File: src/rtl/lap_stopwatch.sv
// Stopwatch with start/stop, lap hold and clear, driving a multiplexed active-low 7-segment display.
// Optional macro LEADING_ZERO_BLANK_EN blanks leading zero digits from d2 upward.
module lap_stopwatch #(
    parameter int CLK_HZ     = 50_000_000,
    parameter int TICK_HZ    = 100,
    parameter int SCAN_HZ    = 400,
    parameter int NUM_DIGITS = 8
) (
    input  logic                  cp,
    input  logic                  reset,
    input  logic                  start_stop,
    input  logic                  lap_clr,
    output logic [NUM_DIGITS-1:0] LED_bit,
    output logic [7:0]            LED_SEG,
    output logic                  running,
    output logic                  ovf
);

    localparam int TICK_DIV = CLK_HZ / TICK_HZ;
    localparam int SCAN_DIV = CLK_HZ / SCAN_HZ;
    localparam int TW = $clog2(TICK_DIV);
    localparam int SW = $clog2(SCAN_DIV);
    localparam int IW = $clog2(NUM_DIGITS);
    localparam logic [TW-1:0] TICK_LAST = TW'(TICK_DIV - 1);
    localparam logic [SW-1:0] SCAN_LAST = SW'(SCAN_DIV - 1);
    localparam logic [IW-1:0] IDX_LAST  = IW'(NUM_DIGITS - 1);
    localparam logic [NUM_DIGITS-1:0] ONE_HOT0 = NUM_DIGITS'(1);

    typedef enum logic [1:0] {S_IDLE, S_RUN, S_LAP, S_PAUSE} state_t;

    state_t                      state_q, state_d;
    logic                        ss_q, ss_d, lc_q, lc_d;
    logic [TW-1:0]               presc_q, presc_d;
    logic [SW-1:0]               scan_q, scan_d;
    logic [IW-1:0]               idx_q, idx_d;
    logic [NUM_DIGITS-1:0][3:0]  digit_q, digit_d;
    logic [NUM_DIGITS-1:0][3:0]  lap_q, lap_d;
    logic                        ovf_q, ovf_d;
    logic [NUM_DIGITS-1:0]       led_bit_q, led_bit_d;
    logic [7:0]                  led_seg_q, led_seg_d;

    logic                        ss_evt, lc_evt, counting, tick, carry, dp;
    logic [NUM_DIGITS-1:0][3:0]  shown;
    logic [3:0]                  cur;
    logic [6:0]                  seg;
`ifdef LEADING_ZERO_BLANK_EN
    logic                        hi_zero;
`endif

    function automatic logic [3:0] digit_max(input int i);
        return (i == 3 || i == 5) ? 4'd5 : 4'd9;
    endfunction

    // Segment order {g,f,e,d,c,b,a}, active-high here; codes above 9 blank.
    function automatic logic [6:0] seg7(input logic [3:0] d);
        case (d)
            4'd0:    return 7'h3F;
            4'd1:    return 7'h06;
            4'd2:    return 7'h5B;
            4'd3:    return 7'h4F;
            4'd4:    return 7'h66;
            4'd5:    return 7'h6D;
            4'd6:    return 7'h7D;
            4'd7:    return 7'h07;
            4'd8:    return 7'h7F;
            4'd9:    return 7'h6F;
            default: return 7'h00;
        endcase
    endfunction

    always_comb begin
        state_d = state_q;
        ss_d    = start_stop;
        lc_d    = lap_clr;
        presc_d = presc_q;
        scan_d  = scan_q;
        idx_d   = idx_q;
        digit_d = digit_q;
        lap_d   = lap_q;
        ovf_d   = ovf_q;

        ss_evt   = start_stop & ~ss_q;
        lc_evt   = lap_clr & ~lc_q;
        counting = (state_q == S_RUN) || (state_q == S_LAP);
        tick     = counting && (presc_q == TICK_LAST);

        if (state_q == S_IDLE)
            presc_d = '0;
        else if (counting)
            presc_d = tick ? '0 : presc_q + 1'b1;

        // carry means "tick and every lower digit is at its maximum"
        carry = tick;
        for (int i = 0; i < NUM_DIGITS; i++) begin
            if (carry)
                digit_d[i] = (digit_q[i] == digit_max(i)) ? 4'd0 : digit_q[i] + 4'd1;
            carry = carry && (digit_q[i] == digit_max(i));
        end
        if (carry)
            ovf_d = 1'b1;

        case (state_q)
            S_IDLE: begin
                if (ss_evt) state_d = S_RUN;
            end
            S_RUN: begin
                if (ss_evt) begin
                    state_d = S_PAUSE;
                end else if (lc_evt) begin
                    state_d = S_LAP;
                    lap_d   = digit_q;
                end
            end
            S_LAP: begin
                if (ss_evt)      state_d = S_PAUSE;
                else if (lc_evt) state_d = S_RUN;
            end
            S_PAUSE: begin
                if (ss_evt) begin
                    state_d = S_RUN;
                end else if (lc_evt) begin
                    state_d = S_IDLE;
                    digit_d = '0;
                    ovf_d   = 1'b0;
                end
            end
            default: state_d = S_IDLE;
        endcase

        if (scan_q == SCAN_LAST) begin
            scan_d = '0;
            idx_d  = (idx_q == IDX_LAST) ? '0 : idx_q + 1'b1;
        end else begin
            scan_d = scan_q + 1'b1;
        end

        shown = (state_q == S_LAP) ? lap_q : digit_q;
        cur   = shown[idx_q];
        dp    = (int'(idx_q) == 2) || (int'(idx_q) == 4) || (int'(idx_q) == 6);
        seg   = seg7(cur);
`ifdef LEADING_ZERO_BLANK_EN
        hi_zero = 1'b1;
        for (int i = 0; i < NUM_DIGITS; i++)
            if (i >= int'(idx_q) && shown[i] != 4'd0) hi_zero = 1'b0;
        if (hi_zero && int'(idx_q) >= 2)
            seg = 7'h00;
`endif
        led_seg_d = ~{dp, seg};
        led_bit_d = ~(ONE_HOT0 << idx_q);
    end

    always_ff @(posedge cp) begin
        if (reset) begin
            state_q   <= S_IDLE;
            ss_q      <= 1'b0;
            lc_q      <= 1'b0;
            presc_q   <= '0;
            scan_q    <= '0;
            idx_q     <= '0;
            digit_q   <= '0;
            lap_q     <= '0;
            ovf_q     <= 1'b0;
            led_bit_q <= '1;
            led_seg_q <= 8'hFF;
        end else begin
            state_q   <= state_d;
            ss_q      <= ss_d;
            lc_q      <= lc_d;
            presc_q   <= presc_d;
            scan_q    <= scan_d;
            idx_q     <= idx_d;
            digit_q   <= digit_d;
            lap_q     <= lap_d;
            ovf_q     <= ovf_d;
            led_bit_q <= led_bit_d;
            led_seg_q <= led_seg_d;
        end
    end

    assign LED_bit = led_bit_q;
    assign LED_SEG = led_seg_q;
    assign running = (state_q == S_RUN) || (state_q == S_LAP);
    assign ovf     = ovf_q;

endmodule

File: config.mk
export PLATFORM = asap7
export DESIGN_NAME = lap_stopwatch
export DESIGN_NICKNAME = d
export VERILOG_FILES = /design/src/rtl/lap_stopwatch.sv
export SDC_FILE = /design/constraint.sdc
export NUM_CORES = 1
export LEC_CHECK = 0
export BUFFER_PORTS_ARGS = -buffer_cell BUFx2_ASAP7_75t_R
export CAP_MARGIN = 20
export CORE_MARGIN = 1
export CORE_UTILIZATION = 50
export CORNER = TC
export CTS_BUF_LIST = BUFx16f_ASAP7_75t_R
export CTS_CLUSTER_SIZE = 16
export DETAILED_ROUTE_END_ITERATION = 12
export PLACE_DENSITY = 0.72
export SETUP_SLACK_MARGIN = 15.0
export SLEW_MARGIN = 5
export SYNTH_ARGS = -nofsm -noshare
export SYNTH_HDL_FRONTEND = slang
export SYNTH_SLANG_ARGS = --single-unit
File: constraint.sdc
# times in ps, capacitances in fF
create_clock -name cp -period 1220 [get_ports cp]
set_clock_uncertainty 10 [all_clocks]
set_input_delay 122 -clock cp [delete_from_list [all_inputs] [get_ports cp]]
set_output_delay 122 -clock cp [all_outputs]
set_load 1 [all_outputs]
==> key figures, run 1 <==
Die
  • Rows: 49
  • Starting density of the core: 51.4%
  • Die X: ~16 microns
  • I/O Pins: 22
  • Die height: around 16 microns
  • Die Footprint: about 240 sq um
  • Core area: 178 sq um

Timing
  • RSZ-0062 raised after global routing: no
  • Final setup violation count: 0
  • Final hold viol count: 0
  • Tmin final: 523 ps
  • Worst slew pin tran: 269 ps
  • Worst slew margin: 16.0%
  • Setup TNS: 0 ps
  • Min Hold Slack: around 55 ps
  • Fin crit share: 42.8%
  • Slew Limit Fails: 0
  • Maximum clock rate: 1910 MHz

Routing
  • Pre-antenna DRT Iters: 4
  • Vias/cell: 7.57
  • Initial DRC Count: 262
  • Final ANT Viol Nets: 0
  • WL final: 1650 microns
  • WL per Instance: 1.96 microns
  • DRC: 0
  • Via count: 6385

Critical path
  • FF-to-FF path depth: 7
  • Slowest stage cell, crit path: DFFHQNx1
  • Worst-path fanout max: 31
  • Crit path cell chain: INVx1 > OA211x2 > OR3x1 > AO32x1 > OR2x2 > AO21x1 > AO221x1
  • FF-to-FF setup slack: about 700 ps
  • Instance count on the critical path: 7
  • CP Launch Type: register
  • Critical Path AT: 562 ps
  • WP buf/inv: 1
  • Crit Reg-Reg Endpoint: LED_SEG[3]$_SDFF_PP1_
  • Worst setup endpoint: LED_SEG[3]$_SDFF_PP1_
  • Worst R2R Start: idx_q[0]$_SDFFE_PP0P_
  • Worst setup path start: idx_q[0]$_SDFFE_PP0P_
  • CP required: 1260 ps
  • CP endpoint kind: register
  • Top cell family by delay on the critical path: compound AO/OA/AOI/OAI gates
  • Critical path class: reg2reg
  • Slowest Stage Delay on Critical Path: 136 ps

Clock tree
  • CTS tree: done
  • Clk sinks: 124
  • CTS max path bufs: 2
  • Number of gates resized after cts: 0
  • Post-CTS Repair Setup Buffers: 0
  • Clk root buf: BUFx16f
  • # hold bufs at CTS: 0
  • Reg clk slew, reported paths: 11 ps
  • Clock latency on the worst-skew pair: between 50 and 60 ps
  • CTS buffer count: 17
  • H-tree depth: 4

Global route
  • Vias in the first global route: 5766
  • Largest net degree at the start of global routing: between 70 and 80
  • Grt total ovfl: 0
  • Global-route wire length before repair: 2670 microns
  • GR Util All Layers: 8.39%

Cells and area
  • Ant diodes: 0
  • Fin nets: 737
  • Area delta synth->final: 8.33%
  • Final core occ: 55.7%
  • Share of cells above drive strength 1: 26.0%

Min path
  • HP Class: reg2reg

Placed design
  • Post-DP HPWL: 1130 microns
  • PortBufs: 21
  • GP Congestion: between 0.5 and 0.6

Yosys
  • Area share of the largest cell type after synthesis: 39.6%
  • Post-Syn Nets: 740
  • Ys flop type: DFFHQNx1
  • Yosys reg bits: around 120
  • Synth Cell Area: 91.4 sq um
  • Synth cell types: 31
  • Top cells by count, synth: DFFHQNx1, NAND2x1, INVx1
  • Post-synthesis cell count: 736
  • Syn_area_per_cell: 0.124 sq um
  • Synth top area cells: DFFHQNx1, NAND2x1, OA211x2
  • Share of the yosys chip area belonging to registers: 39.6%
  • Count leader, synth: DFFHQNx1
  • Post-synthesis async set-or-reset flop share: 0%
  • YS warnings: 1
  • Largest area contributor in the netlist: DFFHQNx1

Run
  • Max-cap check violation count: 0

Power
  • Pwr dens: roughly 3000 nW/um^2
  • Leakage: 95.9 nW
  • Peak supply drop: 1.15 mV

Status
  • Status: complete, no violations
[worst min path at each step]
stage | from | to | slack (ps) | cells after the start
after floorplan | presc_q[17]$_SDFFE_PP0P_ | presc_q[17]$_SDFFE_PP0P_ | 53 | 2
after global placement | presc_q[17]$_SDFFE_PP0P_ | presc_q[17]$_SDFFE_PP0P_ | 55 | 2
after detailed placement | presc_q[17]$_SDFFE_PP0P_ | presc_q[17]$_SDFFE_PP0P_ | 55 | 2
after CTS | presc_q[17]$_SDFFE_PP0P_ | presc_q[17]$_SDFFE_PP0P_ | 55 | 2
after global routing | presc_q[17]$_SDFFE_PP0P_ | presc_q[17]$_SDFFE_PP0P_ | 58 | 2
final | presc_q[17]$_SDFFE_PP0P_ | presc_q[17]$_SDFFE_PP0P_ | 55 | 2
[metal layers]
metal | share of wire, % | up-vias | wire (microns) | GRT usage [%]
M5 | 1.9 | 0 | 31 | 2.19
M2 | 40 | 3513 | 660 | 18.4
M6 | 0 | 0 | 0 | 0
M1 | - | 2526 | - | -
M3 | 51 | 291 | 850 | 17.6
M7 | 0 | - | 0 | 0
M4 | 6.7 | 55 | 111 | 2.39
[report_power, final]
part	total [mW]	internal, mW	switching (mW)	leakage, nW
combinational	0.0135	0.00600	0.00747	58.7
sequential	0.127	0.125	0.00194	27.3
clock	0.159	0.103	0.0558	9.85
[registers in the layout (all words and copies together) (netlist names)]
register / count
digit_q: 32
scan_q: 17
lap_q: 32
ss_q: 1
LED_SEG: 8
idx_q: 3
LED_bit: 8
ovf: 1
lc_q: 1
presc_q: 19
state_q: 2
[cells by family (layout without fill, tap and decap cells)]
kind of cell           after synthesis  after routing  synth area share, %
buffers and inverters              140            149                 8.41
AND/OR/NAND/NOR                    315            315                 31.5
AO/OA/AOI/OAI                      145            145                 18.4
flip-flops                         124            124                 39.6
XOR/XNOR                            12             12                 2.14
[layout by cell type (no fill, tap or decap), types with 4 or more instances in the layout]
master and instances:
OR2x2 18, OR4x1 21, AOI21x1 5, INVx1 99, OA211x2 64, XOR2x2 5
AND5x1 4, OR3x1 54, NAND2x1 102, BUFx2 21, AO32x1 4, AND3x1 54
AND4x1 10, OR5x1 13, AND2x2 21, NOR2x1 13, OAI21x1 15, BUFx16f 18
INVx3 4, OA21x2 22, AO21x1 23, DFFHQNx1 123, INVx2 4, XNOR2x2 5
[final cells by class]
class | instances | area, sq um
clock buffers | 18 | 5.77
clock inverters | 13 | 0.744
fillers | 882 | 78.9
inverters | 94 | 4.11
multi-input cells | 472 | 47.5
flip-flops and latches | 124 | 36.2
well taps | 98 | 2.86
repair buffers | 24 | 1.79
[worst reg2reg max path, delay by kind of cell (launching register included)]
family	cells	stage delay [ps]
flops	1	136
buf+inv	1	108
simple gates	2	72
compound gates	4	188
[per-stage QoR]
step	std cells	instance area [sq um]	worst slack, ps	power (mW)
4_1_cts	843	99.0	703	0.300
2_1_floorplan	736	91.4	803	0.142
3_3_place_gp	812	92.5	722	0.143
5_1_grt	843	99.0	684	0.305
6_report	843	99.0	697	0.299
3_5_place_dp	812	92.5	711	0.143
No activity file was read; power rests on OpenSTA's default activity.
==> run 2, diff against run 1 <==
==> constraint.sdc (replaced) <==
# times in ps, capacitances in fF
create_clock -name cp -period 490 [get_ports cp]
set_clock_uncertainty 10 [all_clocks]
set_input_delay 49 -clock cp [delete_from_list [all_inputs] [get_ports cp]]
set_output_delay 49 -clock cp [all_outputs]
set_load 1 [all_outputs]
==> run 2 against run 1 <==
Effect of this change:
- flip-flop and latch count unchanged
- die area unchanged
- utilization increased by 0.31 points
- total power increased by 150%
- maximum frequency increased by 16%
- sequential share of layout area decreased by 0.20 points
- critical path depth unchanged
- combinational power increased by 150%
- register-to-register slack got worse by 660 ps
- first-iteration DRC count decreased by 26%
- cell count increased by 0.59%
- count of clock-buffer cells in the layout unchanged
- highest routed layer unchanged
==> key figures, run 2 (same netlist as run 1, synthesis figures left out) <==
Routing
  • WL final: 1660 microns (+0.42%)
  • Initial DRC Count: 195 (-26%)
  • M4 routed WL: 133 microns (+20%)
  • DR top layer: M5
  • Vias/cell: 7.50 (-1.0%)
  • M2 WL: 659 microns (-0.15%)
  • DR WL M3: 836 microns (-1.6%)
  • Pre-antenna DRT Iters: 4 (unchanged)
  • DRC: 0 (unchanged)
  • Final ANT Viol Nets: 0 (unchanged)
  • Via count: 6356 (-0.45%)
  • WL per Instance: 1.96 microns (-0.17%)

Timing
  • Worst slew pin tran: 271 ps (+2.06 ps)
  • Maximum clock rate: 2230 MHz (+16%)
  • Min Hold Slack: 18.9 ps (-36.3 ps)
  • Tmin final: 449 ps (-73.8 ps)
  • Slew Limit Fails: 0 (unchanged)
  • Fin crit share: 91.6% (+49 points)
  • Final hold viol count: 0 (unchanged)
  • Worst slew margin: 15.4% (-0.64 points)
  • Final setup violation count: 0 (unchanged)
  • RSZ-0062 raised after global routing: no
  • Final Worst Setup Slack: 41.3 ps (-656 ps)
  • Setup TNS: 0 ps (unchanged)

Run
  • Max-cap check violation count: 0 (unchanged)

Critical path
  • Worst setup path start: state_q[0]$_SDFFE_PP0P_
  • CP Launch Type: register
  • Critical path class: reg2reg
  • Worst setup endpoint: digit_q[31]$_SDFF_PP0_
  • Slowest stage cell, crit path: DFFHQNx1
  • Worst-path fanout max: 12 (-61%)
  • FF-to-FF setup slack: 41 ps (-656 ps)
  • Crit path cell chain: XNOR2x1 > OR4x1 > OR4x1 > OR3x1 > NOR2x1 > AND5x1 > OR3x1
  • Instance count on the critical path: 7 (unchanged)
  • WP buf/inv: 0 (-1)
  • CP endpoint kind: register
  • Crit Reg-Reg Endpoint: digit_q[31]$_SDFF_PP0_
  • CP required: 522 ps (-738 ps)
  • FF-to-FF path depth: 7 (unchanged)
  • Top cell family by delay on the critical path: simple AND/OR/NAND/NOR gates
  • Critical Path AT: 481 ps (-82 ps)
  • Slowest Stage Delay on Critical Path: 78 ps (-59 ps)
  • Worst R2R Start: state_q[0]$_SDFFE_PP0P_

Power
  • Pwr dens: 7490 nW/um^2 (+150%)
  • Leakage: 97.1 nW (+1.3%)
  • Reg power frac: 42.4% (about the same)
  • Peak supply drop: 3.47 mV (+200%)
  • Sw Pwr: 162 uW (+150%)
  • Int Power: 583 uW (+150%)
  • Sw Share: 21.8% (about the same)
  • Comb pwr share: 4.5% (about the same)
  • Total power: 745 uW (+150%)
  • Clock share of power: 53.1% (about the same)

Cells and area
  • Share of cells above drive strength 1: 26.8% (+0.76 points)
  • Area delta synth->final: 8.93%
  • Fin nets: 743 (+0.81%)
  • Most frequent cells in the layout: DFFHQNx1, NAND2x1, INVx1
  • Ant diodes: 0 (unchanged)
  • Regs by FF count: digit_q x32, lap_q x32, presc_q x19
  • Filler cell count in the final layout: 877 (-0.57%)
  • Fin area: 99.6 sq um (+0.56%)
  • Commonest non-fill, non-tap cell in the layout: DFFHQNx1
  • Register area: 36.2 sq um (unchanged)
  • Multi-input logic area: 47.5 sq um (unchanged)

Global route
  • Global-route wire length before repair: 2720 microns (+2.0%)
  • GR Util All Layers: 8.61% (+0.22 points)
  • Grt total ovfl: 0 (unchanged)
  • Vias in the first global route: 5867 (+1.8%)
  • Largest net degree at the start of global routing: 71 (unchanged)

Die
  • Die height: 15.5 microns (unchanged)
  • Die X: 15.5 microns (unchanged)
  • I/O Pins: 22 (unchanged)
  • Core area: 178 sq um (unchanged)
  • Starting density of the core: 51.4% (unchanged)
  • Die Footprint: 241 sq um (unchanged)
  • Rows: 49 (unchanged)

Status
  • Status: complete, no violations

Clock tree
  • Clock latency on the worst-skew pair: 63 ps (+3 ps)
  • Reg clk slew, reported paths: 11 ps (about the same)
  • CTS buffer count: 17 (unchanged)
  • CTS max path bufs: 2 (unchanged)
  • Number of gates resized after cts: 0 (unchanged)
  • Clk root buf: BUFx16f
  • Clk sinks: 124 (unchanged)
  • H-tree depth: 4 (unchanged)
  • # hold bufs at CTS: 2 (+2)
  • CTS tree: done
  • Post-CTS Repair Setup Buffers: 0 (unchanged)

Placed design
  • PortBufs: 21 (unchanged)
  • GP Congestion: 0.557 (+0.69%)
  • Pre-CTS setup slack: 48.6 ps (-663 ps)
  • Placed instance area: 92.9 sq um (+0.44%)
  • Post-DP HPWL: 1160 microns (+3.0%)

Min path
  • HP Class: in2reg
## run 2: cell count changes in the layout (fill, tap and decap cells not counted), sizes merged
cell / delta
INV: -1
BUF: +6
## run 2: power by group through the flow
stage,registers (mW),clock network [mW],logic (mW)
2_1_floorplan,0.322,0,0.0300
3_3_place_gp,0.323,0,0.0328
3_5_place_dp,0.323,0,0.0332
4_1_cts,0.316,0.398,0.0336
5_1_grt,0.316,0.409,0.0355
6_report,0.316,0.396,0.0335
## run 2: layout make-up
class / instances / share of cell area, %
clock buffer: 18 / 5.80
clock inverter: 12 / 0.747
inverter: 94 / 4.13
multi-input combinational: 472 / 47.8
sequential: 124 / 36.3
tap: 98 / 2.87
timing repair buffer: 30 / 2.36
## run 2: layer usage
layer	up-vias	track usage, %
M7	-	0
M6	0	0
M5	0	2.33
M4	38	2.37
M3	324	17.3
M2	3455	19.8
M1	2539	-
## run 2: worst reg2reg max path: cells and delay by family, from the launching register on
family	cells	stage delay, ps
simple gates	6	295
xor+xnor	1	45
flops	1	78
## run 2: worst min path at each step
stage | end | slack [ps] | startpoint | cells after the start
after detailed placement | presc_q[17]$_SDFFE_PP0P_ | 56 | presc_q[17]$_SDFFE_PP0P_ | 2
final | lc_q$_SDFF_PP0_ | 19 | lap_clr | 3
after CTS | ss_q$_SDFF_PP0_ | 18 | start_stop | 3
after global routing | ss_q$_SDFF_PP0_ | 18 | start_stop | 3
after global placement | presc_q[17]$_SDFFE_PP0P_ | 55 | presc_q[17]$_SDFFE_PP0P_ | 2
after floorplan | lc_q$_SDFF_PP0_ | 46 | lap_clr | 1
## run 2: metrics by stage
step                utilization, %  cells
global route                  56.0    848
finish                        56.0    848
CTS                           56.0    848
floorplan                        -    736
detailed placement            52.2    816
global placement              52.2    816
==> run 3, diff against run 2 <==
==> constraint.sdc (replaced) <==
# times in ps, capacitances in fF
create_clock -name cp -period 550 [get_ports cp]
set_clock_uncertainty 10 [all_clocks]
set_input_delay 55 -clock cp [delete_from_list [all_inputs] [get_ports cp]]
set_output_delay 55 -clock cp [all_outputs]
set_load 1 [all_outputs]
==> run 3 against run 2 <==
Effect of this change:
- flip-flop and latch count stayed put
- via count barely moved
- largest power group unchanged
- hold slack lost 13 ps
- design area increased by 0.85%
- die area unchanged
- total power decreased by 4.1%
- sequential share of layout area down 0.31 points
- register-to-register slack improved by 40 ps
- utilization grew 0.48 points
- non-clock buffer count decreased by 3
- global-route usage grew 0.073 points
- first-iteration DRC count increased by 15%
==> key figures, run 3 (same netlist as run 1, synthesis figures left out) <==
Critical path
  • CP endpoint kind: register
  • Critical Path AT: 500 ps (+19 ps)
  • Critical path class: reg2reg
  • CP required: 581 ps (+59 ps)
  • Slowest Stage Delay on Critical Path: 78 ps (about the same)
  • Most frequent CP cell: OR5x1
  • Worst-path fanout max: 10 (-2)
  • Crit path cell chain: XNOR2x1 > OR3x2 > OR5x1 > OR5x1 > OR5x1 > XNOR2x1 > AND3x2
  • CP Launch Type: register
  • Slowest stage cell, crit path: DFFHQNx1

Global route
  • Global-route wire length before repair: 2760 microns (+1.5%)
  • Largest net degree at the start of global routing: 48 (-32%)
  • GR Util All Layers: 8.68% (+0.073 points)
  • Vias in the first global route: 5948 (+1.4%)
  • Grt total ovfl: 0 (unchanged)

Timing
  • Tmin final: 469 ps (+20.0 ps)
  • Final setup violation count: 0 (unchanged)
  • Setup TNS: 0 ps (unchanged)
  • Final hold viol count: 0 (unchanged)
  • Slew Limit Fails: 0 (unchanged)
  • Worst slew margin: 12.0% (-3.4 points)
  • Worst slew pin tran: 282 ps (+11.0 ps)
  • Maximum clock rate: 2130 MHz (-4.3%)
  • RSZ-0062 raised after global routing: no
  • Min Hold Slack: 5.57 ps (-13.3 ps)
  • Fin crit share: 85.2% (-6.4 points)

Clock tree
  • Clock latency on the worst-skew pair: 64 ps (about the same)
  • CTS tree: done
  • Clk root buf: BUFx16f
  • H-tree depth: 4 (unchanged)
  • CTS buffer count: 17 (unchanged)
  • Post-CTS Repair Setup Buffers: 0 (unchanged)
  • Clk sinks: 124 (unchanged)
  • Reg clk slew, reported paths: 12 ps (about the same)
  • CTS max path bufs: 2 (unchanged)
  • Number of gates resized after cts: 0 (unchanged)
  • # hold bufs at CTS: 0 (-2)

Cells and area
  • Commonest non-fill, non-tap cell in the layout: DFFHQNx1
  • Area delta synth->final: 9.86%
  • Fin area: 100 sq um (+0.85%)
  • Fin nets: 740 (-0.40%)
  • Share of cells above drive strength 1: 27.1% (+0.30 points)
  • Register area: 36.2 sq um (unchanged)
  • Most frequent cells in the layout: DFFHQNx1, NAND2x1, INVx1
  • Filler cell count in the final layout: 887 (+1.1%)
  • Final core occ: 56.4% (+0.48 points)
  • Regs by FF count: digit_q x32, lap_q x32, presc_q x19
  • Ant diodes: 0 (unchanged)
  • Multi-input logic area: 47.5 sq um (unchanged)

Die
  • Die Footprint: 241 sq um (unchanged)
  • Die height: 15.5 microns (unchanged)
  • I/O Pins: 22 (unchanged)
  • Die X: 15.5 microns (unchanged)
  • Starting density of the core: 51.4% (unchanged)
  • Rows: 49 (unchanged)
  • Core area: 178 sq um (unchanged)

Min path
  • HP Class: in2reg

Placed design
  • PortBufs: 21 (unchanged)
  • Post-DP HPWL: 1170 microns (+1.0%)
  • Placed instance area: 92.8 sq um (about the same)
  • GP Congestion: 0.573 (+3.0%)

Routing
  • Pre-antenna DRT Iters: 4 (unchanged)
  • Final ANT Viol Nets: 0 (unchanged)
  • Initial DRC Count: 224 (+15%)
  • M4 routed WL: 120 microns (-9.8%)
  • WL per Instance: 2.00 microns (+2.3%)
  • Vias/cell: 7.51 (+0.13%)
  • DR WL M3: 870 microns (+4.1%)
  • M2 WL: 677 microns (+2.7%)
  • Via count: 6357 (+0.016%)
  • DRC: 0 (unchanged)
  • WL final: 1700 microns (+2.2%)

Run
  • Max-cap check violation count: 0 (unchanged)

Power
  • Peak supply drop: 3.73 mV (+7.5%)
  • Pwr dens: 7120 nW/um^2 (-4.9%)
  • Leakage: 98.5 nW (+1.4%)
  • Total power: 715 uW (-4.1%)

Status
  • Status: complete, no violations
-- run 3: through the flow --
| stage | cells | setup slack [ps] |
|---|---|---|
| after global routing | 847 | 75.1 |
| after CTS | 847 | 89.7 |
| after detailed placement | 815 | 92.7 |
| final | 847 | 81.4 |
| after floorplan | 736 | 133 |
| after global placement | 815 | 99.6 |
-- run 3: layer usage --
layer | global-route usage, % | part of all wire, %
M7 | 0 | 0
M6 | 0 | 0
M5 | 1.92 | 1.7
M4 | 2.47 | 7.1
M3 | 17.9 | 51
M2 | 19.8 | 40
-- run 3: final cells by class --
type | count | share of cell area, %
Clock buffer | 21 | 6.71
Sequential cell | 124 | 36.0
Tap cell | 98 | 2.85
Timing Repair Buffer | 27 | 2.11
Clock inverter | 11 | 0.857
Multi-Input combinational cell | 472 | 47.4
Inverter | 94 | 4.10
-- run 3: final timing paths --
| kind | slack (ps) | cells after the start | from | to |
|---|---|---|---|---|
| worst max-delay path | 81 | 7 | state_q[0]$_SDFFE_PP0P_ | digit_q[19]$_SDFF_PP0_ |
| worst min-delay path | 6 | 2 | start_stop | ss_q$_SDFF_PP0_ |
| worst max register to register | 81 | 7 | state_q[0]$_SDFFE_PP0P_ | digit_q[19]$_SDFF_PP0_ |
| worst min register to register | 54 | 2 | presc_q[17]$_SDFFE_PP0P_ | presc_q[17]$_SDFFE_PP0P_ |
-- run 3: worst max-delay path, delay by kind of cell (launching register included) --
kind          cells  cell delay [ps]
simple gates      5              292
xor+xnor          2               62
flops             1               78
-- run 3: report_power, final --
| group | switching, mW | total (mW) | internal, mW |
|---|---|---|---|
| sequential | 0.00429 | 0.281 | 0.277 |
| clock | 0.136 | 0.404 | 0.268 |
| combinational | 0.0164 | 0.0299 | 0.0134 |
| total | 0.157 | 0.715 | 0.558 |
